**src/rtl/mem_access_seq.sv**
```systemverilog
// rtl/mem_access_seq.sv - chip-enable / strobe bus-cycle sequencer with per-target wait states
module mem_access_seq #(
    parameter int DW      = 32,
    parameter int WS_MEM0 = 2,
    parameter int WS_MEM1 = 3,
    parameter int WS_CS   = 1
) (
    input  logic          clk,
    input  logic          rst_n,
    input  logic          req_valid,
    output logic          req_ready,
    input  logic          req_we,
    input  logic [DW-1:0] req_wdata,
    input  logic          memce0,
    input  logic          memce1,
    input  logic          cs,
    input  logic [DW-1:0] bus_rdata,
    output logic          ce0_n,
    output logic          ce1_n,
    output logic          cs_n,
    output logic          oe_n,
    output logic          we_n,
    output logic [DW-1:0] bus_wdata,
    output logic          bus_wdata_oe,
    output logic          rsp_valid,
    output logic [DW-1:0] rsp_rdata,
    output logic          rsp_err
);

    // Wait states are 4-bit; zero (given or after truncation) would leave
    // STROBE with no cycle to exit from, so it is promoted to one.
    localparam logic [3:0] WS0_T = WS_MEM0[3:0];
    localparam logic [3:0] WS1_T = WS_MEM1[3:0];
    localparam logic [3:0] WSC_T = WS_CS[3:0];
    localparam logic [3:0] WS0_C = (WS0_T == 4'd0) ? 4'd1 : WS0_T;
    localparam logic [3:0] WS1_C = (WS1_T == 4'd0) ? 4'd1 : WS1_T;
    localparam logic [3:0] WSC_C = (WSC_T == 4'd0) ? 4'd1 : WSC_T;

    typedef enum logic [2:0] {
        S_IDLE   = 3'd0,
        S_SETUP  = 3'd1,
        S_STROBE = 3'd2,
        S_HOLD   = 3'd3,
        S_ERR    = 3'd4
    } state_t;

    state_t          r_state;
    state_t          w_next;
    logic            r_we;
    logic [DW-1:0]   r_wdata;
    logic [2:0]      r_sel;
    logic [3:0]      r_cnt;
    logic [DW-1:0]   r_rdata;

    logic [2:0]      w_sel_in;
    logic            w_sel_ok;
    logic [3:0]      w_ws_load;
    logic            w_accept;
    logic            w_last_strobe;
    logic            w_ce_act;

    assign w_sel_in      = {cs, memce1, memce0};
    assign w_accept      = req_valid && (r_state == S_IDLE);
    assign w_last_strobe = (r_state == S_STROBE) && (r_cnt <= 4'd1);

    // Decode the one-hot select into a target wait count; anything else is a decode error
    always_comb begin
        w_sel_ok  = 1'b0;
        w_ws_load = 4'd0;
        case (w_sel_in)
            3'b001: begin
                w_sel_ok  = 1'b1;
                w_ws_load = WS0_C;
            end
            3'b010: begin
                w_sel_ok  = 1'b1;
                w_ws_load = WS1_C;
            end
            3'b100: begin
                w_sel_ok  = 1'b1;
                w_ws_load = WSC_C;
            end
            default: begin
                w_sel_ok  = 1'b0;
                w_ws_load = 4'd0;
            end
        endcase
    end

    // State register; async reset drops every strobe the moment rst_n falls
    always_ff @(posedge clk or negedge rst_n) begin
        if (!rst_n) begin
            r_state <= S_IDLE;
        end else begin
            r_state <= w_next;
        end
    end

    // Next-state sequencing through setup, strobe wait states and hold
    always_comb begin
        w_next = r_state;
        case (r_state)
            S_IDLE: begin
                if (req_valid) begin
                    w_next = w_sel_ok ? S_SETUP : S_ERR;
                end
            end
            S_SETUP:  w_next = S_STROBE;
            S_STROBE: begin
                if (w_last_strobe) begin
                    w_next = S_HOLD;
                end
            end
            S_HOLD:   w_next = S_IDLE;
            S_ERR:    w_next = S_IDLE;
            default:  w_next = S_IDLE;
        endcase
    end

    // Request capture at accept, wait-state countdown and read-data sampling
    always_ff @(posedge clk or negedge rst_n) begin
        if (!rst_n) begin
            r_we    <= 1'b0;
            r_wdata <= '0;
            r_sel   <= 3'b000;
            r_cnt   <= 4'd0;
            r_rdata <= '0;
        end else begin
            if (w_accept) begin
                r_we    <= req_we;
                r_wdata <= req_wdata;
                r_sel   <= w_sel_ok ? w_sel_in : 3'b000;
                r_cnt   <= w_ws_load;
            end else if (r_state == S_STROBE) begin
                r_cnt <= (r_cnt == 4'd0) ? 4'd0 : r_cnt - 4'd1;
                if (w_last_strobe && !r_we) begin
                    r_rdata <= bus_rdata;
                end
            end
        end
    end

    // Bus strobes and response are decoded from state so reset clears them without a clock
    always_comb begin
        w_ce_act     = (r_state == S_SETUP) || (r_state == S_STROBE) || (r_state == S_HOLD);
        req_ready    = (r_state == S_IDLE);
        ce0_n        = !(w_ce_act && r_sel[0]);
        ce1_n        = !(w_ce_act && r_sel[1]);
        cs_n         = !(w_ce_act && r_sel[2]);
        oe_n         = !((r_state == S_STROBE) && !r_we);
        we_n         = !((r_state == S_STROBE) && r_we);
        bus_wdata_oe = w_ce_act && r_we;
        bus_wdata    = bus_wdata_oe ? r_wdata : '0;
        rsp_valid    = (r_state == S_HOLD) || (r_state == S_ERR);
        rsp_err      = (r_state == S_ERR);
        rsp_rdata    = (r_state == S_ERR) ? '0 : r_rdata;
    end

endmodule

```
**config.mk**
```make
export PLATFORM = ihp-sg13g2
export DESIGN_NAME = mem_access_seq
export DESIGN_NICKNAME = d
export VERILOG_FILES = /design/src/rtl/mem_access_seq.sv
export SDC_FILE = /design/constraint.sdc
export NUM_CORES = 1
export LEC_CHECK = 0
export BUFFER_PORTS_ARGS = -buffer_cell sg13g2_buf_2
export CORE_MARGIN = 20
export CORE_UTILIZATION = 54
export DETAILED_ROUTE_END_ITERATION = 16
export HOLD_SLACK_MARGIN = 0.02
export PLACE_DENSITY = 0.88
export SLEW_MARGIN = 40
export SYNTH_ARGS = -nofsm -noshare
export SYNTH_HDL_FRONTEND = slang
export SYNTH_SLANG_ARGS = --single-unit
```
**constraint.sdc**
```tcl
create_clock -name clk -period 2.8 [get_ports clk]
set_input_delay 0.14 -clock clk [delete_from_list [all_inputs] [get_ports clk]]
set_output_delay 0.14 -clock clk [all_outputs]
set_load 0.01 [all_outputs]
```
==> out/summary.txt, run 1 <==
drt pass-1 iters -> 4
Via Count -> 2948
IO Count -> 144
syn nets -> 347
Worst-Skew Late Latency -> 0.33 ns
pin count of the biggest net entering global routing -> 17
Final Cycle Share -> 64.70%
clock sinks -> 75
Max clock buf depth -> 2
sum of buffers and inverters on the critical path -> 3
GP Congestion -> 0.5889
share of cells above drive strength 1 -> 31.05%
area of the multi-input gates -> 2290 µm²
worst-path maximum fanout -> 8
Antenna Cells -> 0
fillcell total -> 324
Cell Count, Final, Fillers Out -> 525
Top delay family on crit path -> simple AND/OR/NAND/NOR gates
Worst Hold Class -> input pin to flip-flop
DR iter-0 viols -> 217
die width -> 146.7 µm
final net count -> 593
mapped cell area -> 6145 µm²
port buffer count -> 143
outcome -> finished, violations left
Area Overhead vs Synth -> 46.68%
violated checks -> fanout limit
peak supply drop -> 4786 µV
initial antenna violation count -> 0
#FFs+latches synth -> 75
Clock Skew -> 0.004763 ns
H-tree Lvls -> 4
Pwr Density -> 513.7 nW/µm²
Max Clock Freq -> 552.0 MHz
Worst Path Arrival -> 1.67 ns
Final Critical Period -> 1.812 ns
Worst setup SP type -> flip-flop
CP Class -> flip-flop to output port
Worst-path clk slew -> 0.03 ns
drt wl/cell -> 31.30 µm
most frequent cells in the layout -> buf_2 (143), dfrbpq_1 (75), mux2_1 (67)
Final Hold Fails -> 0
vias in the first global route -> 3166
Worst setup EP type -> output port
Worst Tran Pin Value -> 0.2399 ns
Synth warnings -> 1
slowest stage delay, CP -> 0.25 ns
initial core utilization -> 56.76%
worst relative slew slack -> 90.43%
CTS Buf Count -> 17
placed insts -> 437
Tot GR Track Use -> 10.40%
post-synthesis mux area share -> 19.78%
Crit path required time -> 2.66 ns
compound-gate portion of the synthesized area -> 1.565%
Rows -> 27
Tap Cells -> 0
CP Cell Sequence -> nor2_1 -> nor2_1 -> and2_1 -> buf_1 -> buf_1 -> and2_1 -> buf_2
setup bufs post-CTS -> 0
pins over their fanout limit -> 1
Die Y-Extent -> 146.7 µm
Vias/cell -> 5.615
area fraction in and, or, nand and nor cells after synthesis -> 15.21%
GRT Residual Overflow -> 0
final setup vio count -> 0
die area -> 21520 µm²
post-route ant nets -> 0
Placeable Area -> 10830 µm²
CTS tree -> done
Register Area -> 3674 µm²
setup TNS -> 0 ns
most common cell after layout, fill and taps aside -> buf_2
syn avg cell area -> 22.27 µm²
Post-Syn Instances -> 276
CTS resizes -> 0
Maximum Capacitance Violations -> 0
main combinational cell family by area after synthesis -> multiplexers
Pleak -> 214.2 nW
most common flop cell mapped by yosys -> dfrbpq_1
Synth cell types -> 22
Final Max Tran Viols -> 0
RSZ-0062 raised after global routing -> no
CTS root buf -> buf_4
total power -> 4.630 mW
DR DRC count -> 0
XOR/XNOR Fraction of Synth Area -> 0.7086%
DRT Wirelength -> 16430 µm
DP Wirelength -> 10500 µm
post-synthesis sequential area ratio -> 59.79%
Core Util, Final -> 83.26%
Crit-path slowest cell -> dfrbpq_1
first-pass GRT wire length -> 24450 µm
## area by class of cell
class,count,share of cell area (%)
flip-flops and latches,75,40.76
repair buffers,242,29.01
multi-input cells,183,25.40
clock buffers,17,4.348
clock inverters,5,0.3019
inverters,3,0.1812
## what timing repair did
item / CTS / global route
hold endpoints to repair: 69 / 0
hold buffers: 66 / 0
endpoints found under the setup margin: 0 / 0
## sequential cells by signal, summed over array words and instances, names as in the netlist
register,cells
r_cnt,4
r_rdata,32
r_state,3
r_sel,3
r_we,1
r_wdata,32
## cells in the mapped netlist, types with 4 or more instances
library cell	count	area, µm²
nor2_1	9	65.32
nand2b_1	5	45.36
buf_1	8	58.06
nand2_1	9	65.32
nor3_1	7	63.50
and2_1	65	589.7
a21o_1	4	50.80
buf_2	4	36.29
dfrbpq_1	75	3674
mux2_1	67	1216
## metrics by stage
step / cell area, µm² / setup slack [ns] / hold WS, ns
2_1_floorplan: 6145 / 1.715 / 0.2370
3_3_place_gp: 7517 / 1.285 / 0.2829
3_5_place_dp: 7517 / 1.159 / 0.2996
4_1_cts: 9014 / 1.019 / 0.03440
5_1_grt: 9014 / 0.7984 / 0.04497
6_report: 9014 / 0.9884 / 0.04981
## cell families (layout without fill, tap and decap cells)
group | after synthesis | count (layout)
xor gates and xnor gates | 3 | 3
buffers and inverters | 18 | 267
DFF | 75 | 75
and+or+nand+nor | 104 | 104
AOI/OAI and AO/OA | 9 | 9
muxes | 67 | 67
## metal layers
| layer | global-route usage [%] | up-vias | wire length, µm |
|---|---|---|---|
| Metal4 | 0.4942 | 0 | 399 |
| Metal5 | 0 | - | 0 |
| Metal3 | 15.11 | 76 | 7102 |
| Metal2 | 27.61 | 1394 | 8930 |
| Metal1 | - | 1478 | - |
## worst paths after layout
check                      slack [ns]            end  cells past startpoint        from
setup / recovery                 0.99  bus_wdata[16]                      7  r_state[0]
hold reg to reg                  0.31       r_cnt[3]                      2    r_cnt[3]
max in group asynchronous        1.63     r_rdata[8]                      5       rst_n
setup reg to reg                 1.14    r_rdata[21]                      7  r_state[1]
min in group asynchronous        0.39    r_wdata[16]                      2       rst_n
hold / removal                   0.05       r_cnt[1]                      3          cs
## tightest hold or removal path, delay by kind of cell
kind,cells,cell delay [ns]
compound gates,1,0.07
simple gates,1,0.05
buf+inv,1,0.08
## report_power, final
| group | total, mW | internal, mW | switching [mW] |
|---|---|---|---|
| combinational | 1.54 | 0.872 | 0.666 |
| clock | 0.722 | 0.435 | 0.286 |
| sequential | 2.37 | 2.16 | 0.215 |
| total | 4.63 | 3.46 | 1.17 |
Note: power is estimated with default switching activity, not from simulation.
==> run 2: changes to the inputs <==
--- a/config.mk
+++ b/config.mk
@@ -7,10 +7,10 @@
 export LEC_CHECK = 0
 export BUFFER_PORTS_ARGS = -buffer_cell sg13g2_buf_2
 export CORE_MARGIN = 20
-export CORE_UTILIZATION = 54
+export CORE_UTILIZATION = 45
 export DETAILED_ROUTE_END_ITERATION = 16
 export HOLD_SLACK_MARGIN = 0.02
-export PLACE_DENSITY = 0.88
+export PLACE_DENSITY = 0.78
 export SLEW_MARGIN = 40
 export SYNTH_ARGS = -nofsm -noshare
 export SYNTH_HDL_FRONTEND = slang
==> constraint.sdc (replaced) <==
create_clock -name clk -period 1.61 [get_ports clk]
set_input_delay 0.0805 -clock clk [delete_from_list [all_inputs] [get_ports clk]]
set_output_delay 0.0805 -clock clk [all_outputs]
set_load 0.01 [all_outputs]
==> run 2 against run 1 <==
Compared with the run above: the flow still finishes with violations (fanout limit); hold slack improved by 0.18 ns; register-to-register slack got worse by 0.89 ns; clock skew is 0.0015 ns lower; first-iteration DRC count down 34%; clock power rose by 72%; sequential power up 72%; largest power group unchanged.
==> out/summary.txt, run 2 (synthesis results as in run 1) <==
outcome -> finished, violations left
violated checks -> fanout limit
initial antenna violation count -> 0 (unchanged)
Final Critical Period -> 1.484 ns
Pleak -> 354.1 nW (+65%)
clock sinks -> 75 (unchanged)
final setup vio count -> 0 (unchanged)
Tot GR Track Use -> 8.458% (-1.9 points)
share of cells above drive strength 1 -> 31.58% (+0.53 points)
Setup WS pre-CTS -> 0.2638 ns (-0.8949 ns)
Area Overhead vs Synth -> 48.36%
pin count of the biggest net entering global routing -> 17 (unchanged)
Worst-path clk slew -> 0.03 ns (about the same)
Worst Tran Pin Value -> 0.2845 ns (+0.04464 ns)
die width -> 156.9 µm (+6.9%)
RSZ-0062 raised after global routing -> no
Worst setup EP type -> output port
worst hold slack -> 0.2268 ns (+0.1770 ns)
CTS root buf -> buf_4
DRT Wirelength -> 15170 µm (-7.7%)
Maximum Capacitance Violations -> 0 (unchanged)
Core Util, Final -> 68.93% (-14 points)
Clock Skew -> 0.003251 ns (-0.001512 ns)
DR DRC count -> 0 (unchanged)
DR iter-0 viols -> 143 (-34%)
drt wl/cell -> 28.52 µm (-8.9%)
DP Wirelength -> 10310 µm (-1.8%)
Max clock buf depth -> 2 (unchanged)
Vias/cell -> 5.367 (-4.4%)
Via Count -> 2855 (-3.2%)
initial core utilization -> 46.46% (-10 points)
CP Class -> flip-flop to output port
CTS Buf Count -> 17 (unchanged)
Final Max Tran Viols -> 0 (unchanged)
Worst-Skew Late Latency -> 0.33 ns (about the same)
worst relative slew slack -> 88.65% (-1.8 points)
worst-path maximum fanout -> 7 (-1)
Crit path required time -> 1.53 ns (-1.13 ns)
die area -> 24610 µm² (+14%)
GRT Residual Overflow -> 0 (unchanged)
Final Cycle Share -> 92.18%
fin worst setup slack -> 0.1259 ns (-0.8625 ns)
setup TNS -> 0 ns (unchanged)
CTS tree -> done
Pwr Density -> 877.6 nW/µm² (+71%)
Tap Cells -> 0 (unchanged)
total power -> 8.002 mW (+73%)
most frequent cells in the layout -> buf_2 (145), dfrbpq_1 (75), dlygate4sd3_1 (69)
peak supply drop -> 11560 µV (+140%)
H-tree Lvls -> 4 (unchanged)
drt pass-1 iters -> 4 (unchanged)
Antenna Cells -> 0 (unchanged)
GP Congestion -> 0.5778 (-1.9%)
IO Count -> 144 (unchanged)
Worst setup SP type -> flip-flop
Worst Path Arrival -> 1.40 ns (-0.27 ns)
port buffer count -> 143 (unchanged)
Placeable Area -> 13230 µm² (+22%)
Max Clock Freq -> 673.8 MHz
final net count -> 600 (+1.2%)
pins over their fanout limit -> 1 (unchanged)
fillcell total -> 543 (+68%)
first-pass GRT wire length -> 22310 µm (-8.7%)
vias in the first global route -> 3069 (-3.1%)
Top Registers -> r_rdata (32), r_wdata (32), r_cnt (4)
Worst Hold Class -> input pin to flip-flop
Final Hold Fails -> 0 (unchanged)
post-route ant nets -> 0 (unchanged)
Rows -> 30 (+11%)
Die Y-Extent -> 156.9 µm (+6.9%)
most common cell after layout, fill and taps aside -> buf_2
[run 2: cell types whose count changed in the layout (fill, tap and decap cells not counted)]
cell / delta
buf_1: +1
dlygate4sd3_1: +3
buf_8: +1
nor2_2: +1
and2_2: +1
and2_1: -1
nor2_1: -1
buf_2: +2
[run 2: power by group]
group | internal (mW) | switching, mW
logic | 1.56 | 1.13
clock network | 0.757 | 0.484
registers | 3.75 | 0.323
total | 6.07 | 1.94
[run 2: path summary, 6_finish.rpt]
kind / from / endpoint / slack [ns] / cells past startpoint
worst max-delay path: r_state[0] / bus_wdata[5] / 0.13 / 7
worst min-delay path: req_valid / r_state[2] / 0.23 / 4
worst max register to register: r_state[1] / r_rdata[1] / 0.25 / 5
worst min register to register: r_cnt[3] / r_cnt[3] / 0.31 / 2
max in group asynchronous: rst_n / r_state[1] / 0.73 / 4
min in group asynchronous: rst_n / r_wdata[12] / 0.35 / 2
[run 2: timing repair]
action,4_1_cts,5_1_grt
hold buffers,68,1
setup buffers,0,2
pin swaps,0,0
hold endpoints to repair,74,1
resized for setup,1,1
setup endpoints to repair,7,18
[run 2: per-layer routing]
layer	vias to the layer above	part of all wire [%]	GRT usage (%)	wire (µm)
Metal5	-	0	0	0
Metal4	0	1.7	0.1132	262
Metal3	45	47	13.36	7132
Metal2	1314	51	21.30	7776
Metal1	1496	-	-	-
[run 2: layout make-up]
| cell class | count | area (µm²) | share of cell area (%) |
|---|---|---|---|
| sequential | 75 | 3674 | 40.30 |
| timing repair buffer | 249 | 2713 | 29.75 |
| multi-input combinational | 183 | 2295 | 25.17 |
| clock buffer | 17 | 391.9 | 4.299 |
| clock inverter | 5 | 27.22 | 0.2985 |
| inverter | 3 | 16.33 | 0.1791 |
[run 2: metrics by stage]
step | cells | instance area [µm²]
global route | 532 | 9117
global placement | 439 | 7535
CTS | 529 | 9067
floorplan | 276 | 6145
detailed placement | 439 | 7535
finish | 532 | 9117
[run 2: critical path, cell delays in order (launching register included)]
cell      delay (ns)
dfrbpq_1        0.25
nor2_1          0.09
nor2_2          0.10
and2_2          0.15
buf_1           0.11
buf_1           0.14
and2_1          0.13
buf_2           0.10
==> run 3: changes to the inputs <==
--- a/config.mk
+++ b/config.mk
@@ -5,9 +5,10 @@
 export SDC_FILE = /design/constraint.sdc
 export NUM_CORES = 1
 export LEC_CHECK = 0
+export ABC_AREA = 1
 export BUFFER_PORTS_ARGS = -buffer_cell sg13g2_buf_2
 export CORE_MARGIN = 20
-export CORE_UTILIZATION = 45
+export CORE_UTILIZATION = 46
 export DETAILED_ROUTE_END_ITERATION = 16
 export HOLD_SLACK_MARGIN = 0.02
 export PLACE_DENSITY = 0.78
==> run 3 against run 2 <==
Compared with the run above: the flow still finishes with violations (fanout limit); synthesized cell count grew 29%; sequential power shrank 2%; first-iteration DRC count grew 44%; via count grew 15%; critical path type unchanged; largest power group unchanged.
==> out/summary.txt, run 3 <==
outcome -> finished, violations left
port buffer count -> 143 (unchanged)
Clock Skew -> 0.005799 ns (+0.002548 ns)
pin count of the biggest net entering global routing -> 17 (unchanged)
Worst Hold Class -> input pin to flip-flop
most common flop cell mapped by yosys -> dfrbpq_1
Hold Path End -> r_state[0]
DP Wirelength -> 11310 µm (+9.6%)
final setup vio count -> 0 (unchanged)
Worst setup SP type -> flip-flop
Synth cell types -> 20 (-9.1%)
peak supply drop -> 11590 µV (+0.19%)
Maximum Capacitance Violations -> 0 (unchanged)
dpl cell area -> 7762 µm² (+3.0%)
CP Class -> flip-flop to output port
drt wl/cell -> 25.56 µm (-10%)
syn nets -> 427 (+23%)
Tot GR Track Use -> 8.484% (+0.026 points)
Die Y-Extent -> 159.3 µm (+1.5%)
Worst setup EP type -> output port
clock sinks -> 75 (unchanged)
worst-path maximum fanout -> 6 (-1)
final instance area -> 9368 µm² (+2.7%)
fin worst setup slack -> 0.1052 ns (-0.02068 ns)
Metal4 WL -> 695 µm (+170%)
final net count -> 688 (+15%)
Max clock buf depth -> 2 (unchanged)
post-route ant nets -> 0 (unchanged)
Setup WS pre-CTS -> 0.3411 ns (+0.07725 ns)
Worst Hold Depth -> 5 (+1)
Vias/cell -> 5.282 (-1.6%)
Tap Cells -> 0 (unchanged)
CTS tree -> done
Max Used Layer -> Metal4
syn avg cell area -> 18.38 µm² (-17%)
most frequent cells in the layout -> buf_2 (149), dfrbpq_1 (75), dlygate4sd3_1 (71)
Final Cycle Share -> 93.47% (+1.3 points)
R2R Path End -> r_wdata[11]
Crit path required time -> 1.53 ns (about the same)
Antenna Cells -> 0 (unchanged)
first-pass GRT wire length -> 23640 µm (+5.9%)
die width -> 159.3 µm (+1.5%)
GP Congestion -> 0.5550 (-3.9%)
Final Max Tran Viols -> 0 (unchanged)
initial antenna violation count -> 0 (unchanged)
initial core utilization -> 48.48% (+2.0 points)
share of cells above drive strength 1 -> 32.42% (+0.84 points)
R2R cell count -> 6 (+1)
#FFs+latches synth -> 75 (unchanged)
post-synthesis sequential area ratio -> 56.14% (-3.6 points)
CTS root buf -> buf_4
top cells by area, synth -> dfrbpq_1 (56%), mux2_1 (8.9%), o21ai_1 (5.3%)
DR iter-0 viols -> 206 (+44%)
Worst Tran Pin Value -> 0.2293 ns (-0.05527 ns)
pins over their fanout limit -> 1 (unchanged)
Metal3 WL post-DR -> 5261 µm (-26%)
Worst Path Arrival -> 1.42 ns (+0.02 ns)
H-tree Lvls -> 4 (unchanged)
worst relative slew slack -> 90.86% (+2.2 points)
Rows -> 30 (unchanged)
Max Clock Freq -> 664.5 MHz (-1.4%)
Worst-Skew Late Latency -> 0.33 ns (about the same)
Post-Syn Instances -> 356 (+29%)
CTS Buf Count -> 17 (unchanged)
Worst-path clk slew -> 0.03 ns (about the same)
most common cell after layout, fill and taps aside -> buf_2
die area -> 25370 µm² (+3.1%)
Pleak -> 345.9 nW (-2.3%)
R2R Setup Slk -> 0.28 ns (+0.03 ns)
GRT Residual Overflow -> 0 (unchanged)
Placeable Area -> 13500 µm² (+2.1%)
most frequent cell after synthesis -> dfrbpq_1
mapped cell area -> 6545 µm² (+6.5%)
area of the multi-input gates -> 2205 µm² (-4.0%)
drt pass-1 iters -> 4 (unchanged)
Final Hold Fails -> 0 (unchanged)
Top Registers -> r_rdata (32), r_wdata (32), r_cnt (4)
Register Area -> 3674 µm² (unchanged)
worst reg2reg startpoint -> r_state[1]
IO Count -> 144 (unchanged)
post-synth top area cell -> dfrbpq_1
synth cell count leaders -> dfrbpq_1 (75), inv_1 (46), nor2_1 (41)
Pwr Density -> 849.3 nW/µm² (-3.2%)
DRT Wirelength -> 15850 µm (+4.5%)
Via Count -> 3275 (+15%)
Area Overhead vs Synth -> 43.14%
violated checks -> fanout limit
vias in the first global route -> 3295 (+7.4%)
wl on Metal2 -> 9891 µm (+27%)
fillcell total -> 598 (+10%)
min-delay src -> req_valid
Synth warnings -> 1 (unchanged)
Final Critical Period -> 1.505 ns (+0.02068 ns)
DR DRC count -> 0 (unchanged)
Synth top area share -> 56.14% (-3.6 points)
## run 3: changes by cell type in the layout (fill, tap and decap cells not counted), sizes merged, moves of 3 or more
cell,change
and2,-65
mux2,-35
nand2,+45
nor3,-7
a21o,-4
inv,+45
nor2b,+34
buf,+9
nor2,+33
o21ai,+36
nand3,+3
nand2b,-6
## run 3: worst max-delay path by stage
stage	start	end	slack, ns	cells past startpoint
4_1_cts	r_state[1]	bus_wdata[4]	0.07	8
3_3_place_gp	r_state[1]	r_rdata[24]	0.40	8
2_1_floorplan	r_state[1]	r_rdata[0]	0.64	8
3_5_place_dp	r_state[1]	r_wdata[3]	0.34	6
5_1_grt	r_state[1]	rsp_rdata[17]	-0.03	7
6_report	r_state[1]	rsp_rdata[17]	0.11	7
## run 3: kinds of logic after synthesis
kind of cell / after synthesis / share of synthesized area (%)
buffers and inverters: 66 / 10.29
AND/OR/NAND/NOR: 140 / 18.57
XOR/XNOR: 2 / 0.4436
multiplexers: 32 / 8.872
AO/OA/AOI/OAI: 41 / 5.683
flip-flops: 75 / 56.14
## run 3: report_power, final
group          switching (mW)  total [mW]  internal, mW
sequential              0.240        4.00          3.76
clock                   0.491        1.25         0.757
combinational            1.34        2.71          1.36
## run 3: layout make-up
| class | instances | share of cell area [%] |
|---|---|---|
| Clock buffer | 17 | 4.184 |
| Clock inverter | 5 | 0.2905 |
| Inverter | 48 | 2.867 |
| Multi-Input combinational cell | 215 | 23.53 |
| Sequential cell | 75 | 39.22 |
| Timing Repair Buffer | 260 | 29.91 |
## run 3: layer usage
layer,vias up,global-route usage (%)
Metal3,83,9.921
Metal5,-,0
Metal4,0,0.7653
Metal1,1693,-
Metal2,1499,25.27
## run 3: repair_timing
action / CTS / global route
resized for setup: 0 / 5
endpoints found under the setup margin: 0 / 34
endpoints found under the hold margin: 69 / 0
setup buffers: 0 / 2
hold buffers: 71 / 0
## run 3: stage by stage
step	setup TNS (ns)	power [mW]	std cells	hold slack, ns	util (%)
after detailed placement	0	6.549	525	0.2464	57.50
after CTS	0	7.924	618	0.1702	69.19
after global routing	-0.2221	8.357	620	0.1813	69.40
after floorplan	0	5.739	356	0.1732	-
final	0	7.956	620	0.1787	69.40
after global placement	0	6.476	525	0.2427	57.50
## run 3: worst max-delay path, stage by stage (launching register included)
cell and delay, ns:
dfrbpq_1 0.22, nor2_1 0.16, nand2_1 0.12, inv_1 0.12, buf_1 0.16, buf_1 0.16
nor2_1 0.07, buf_2 0.09
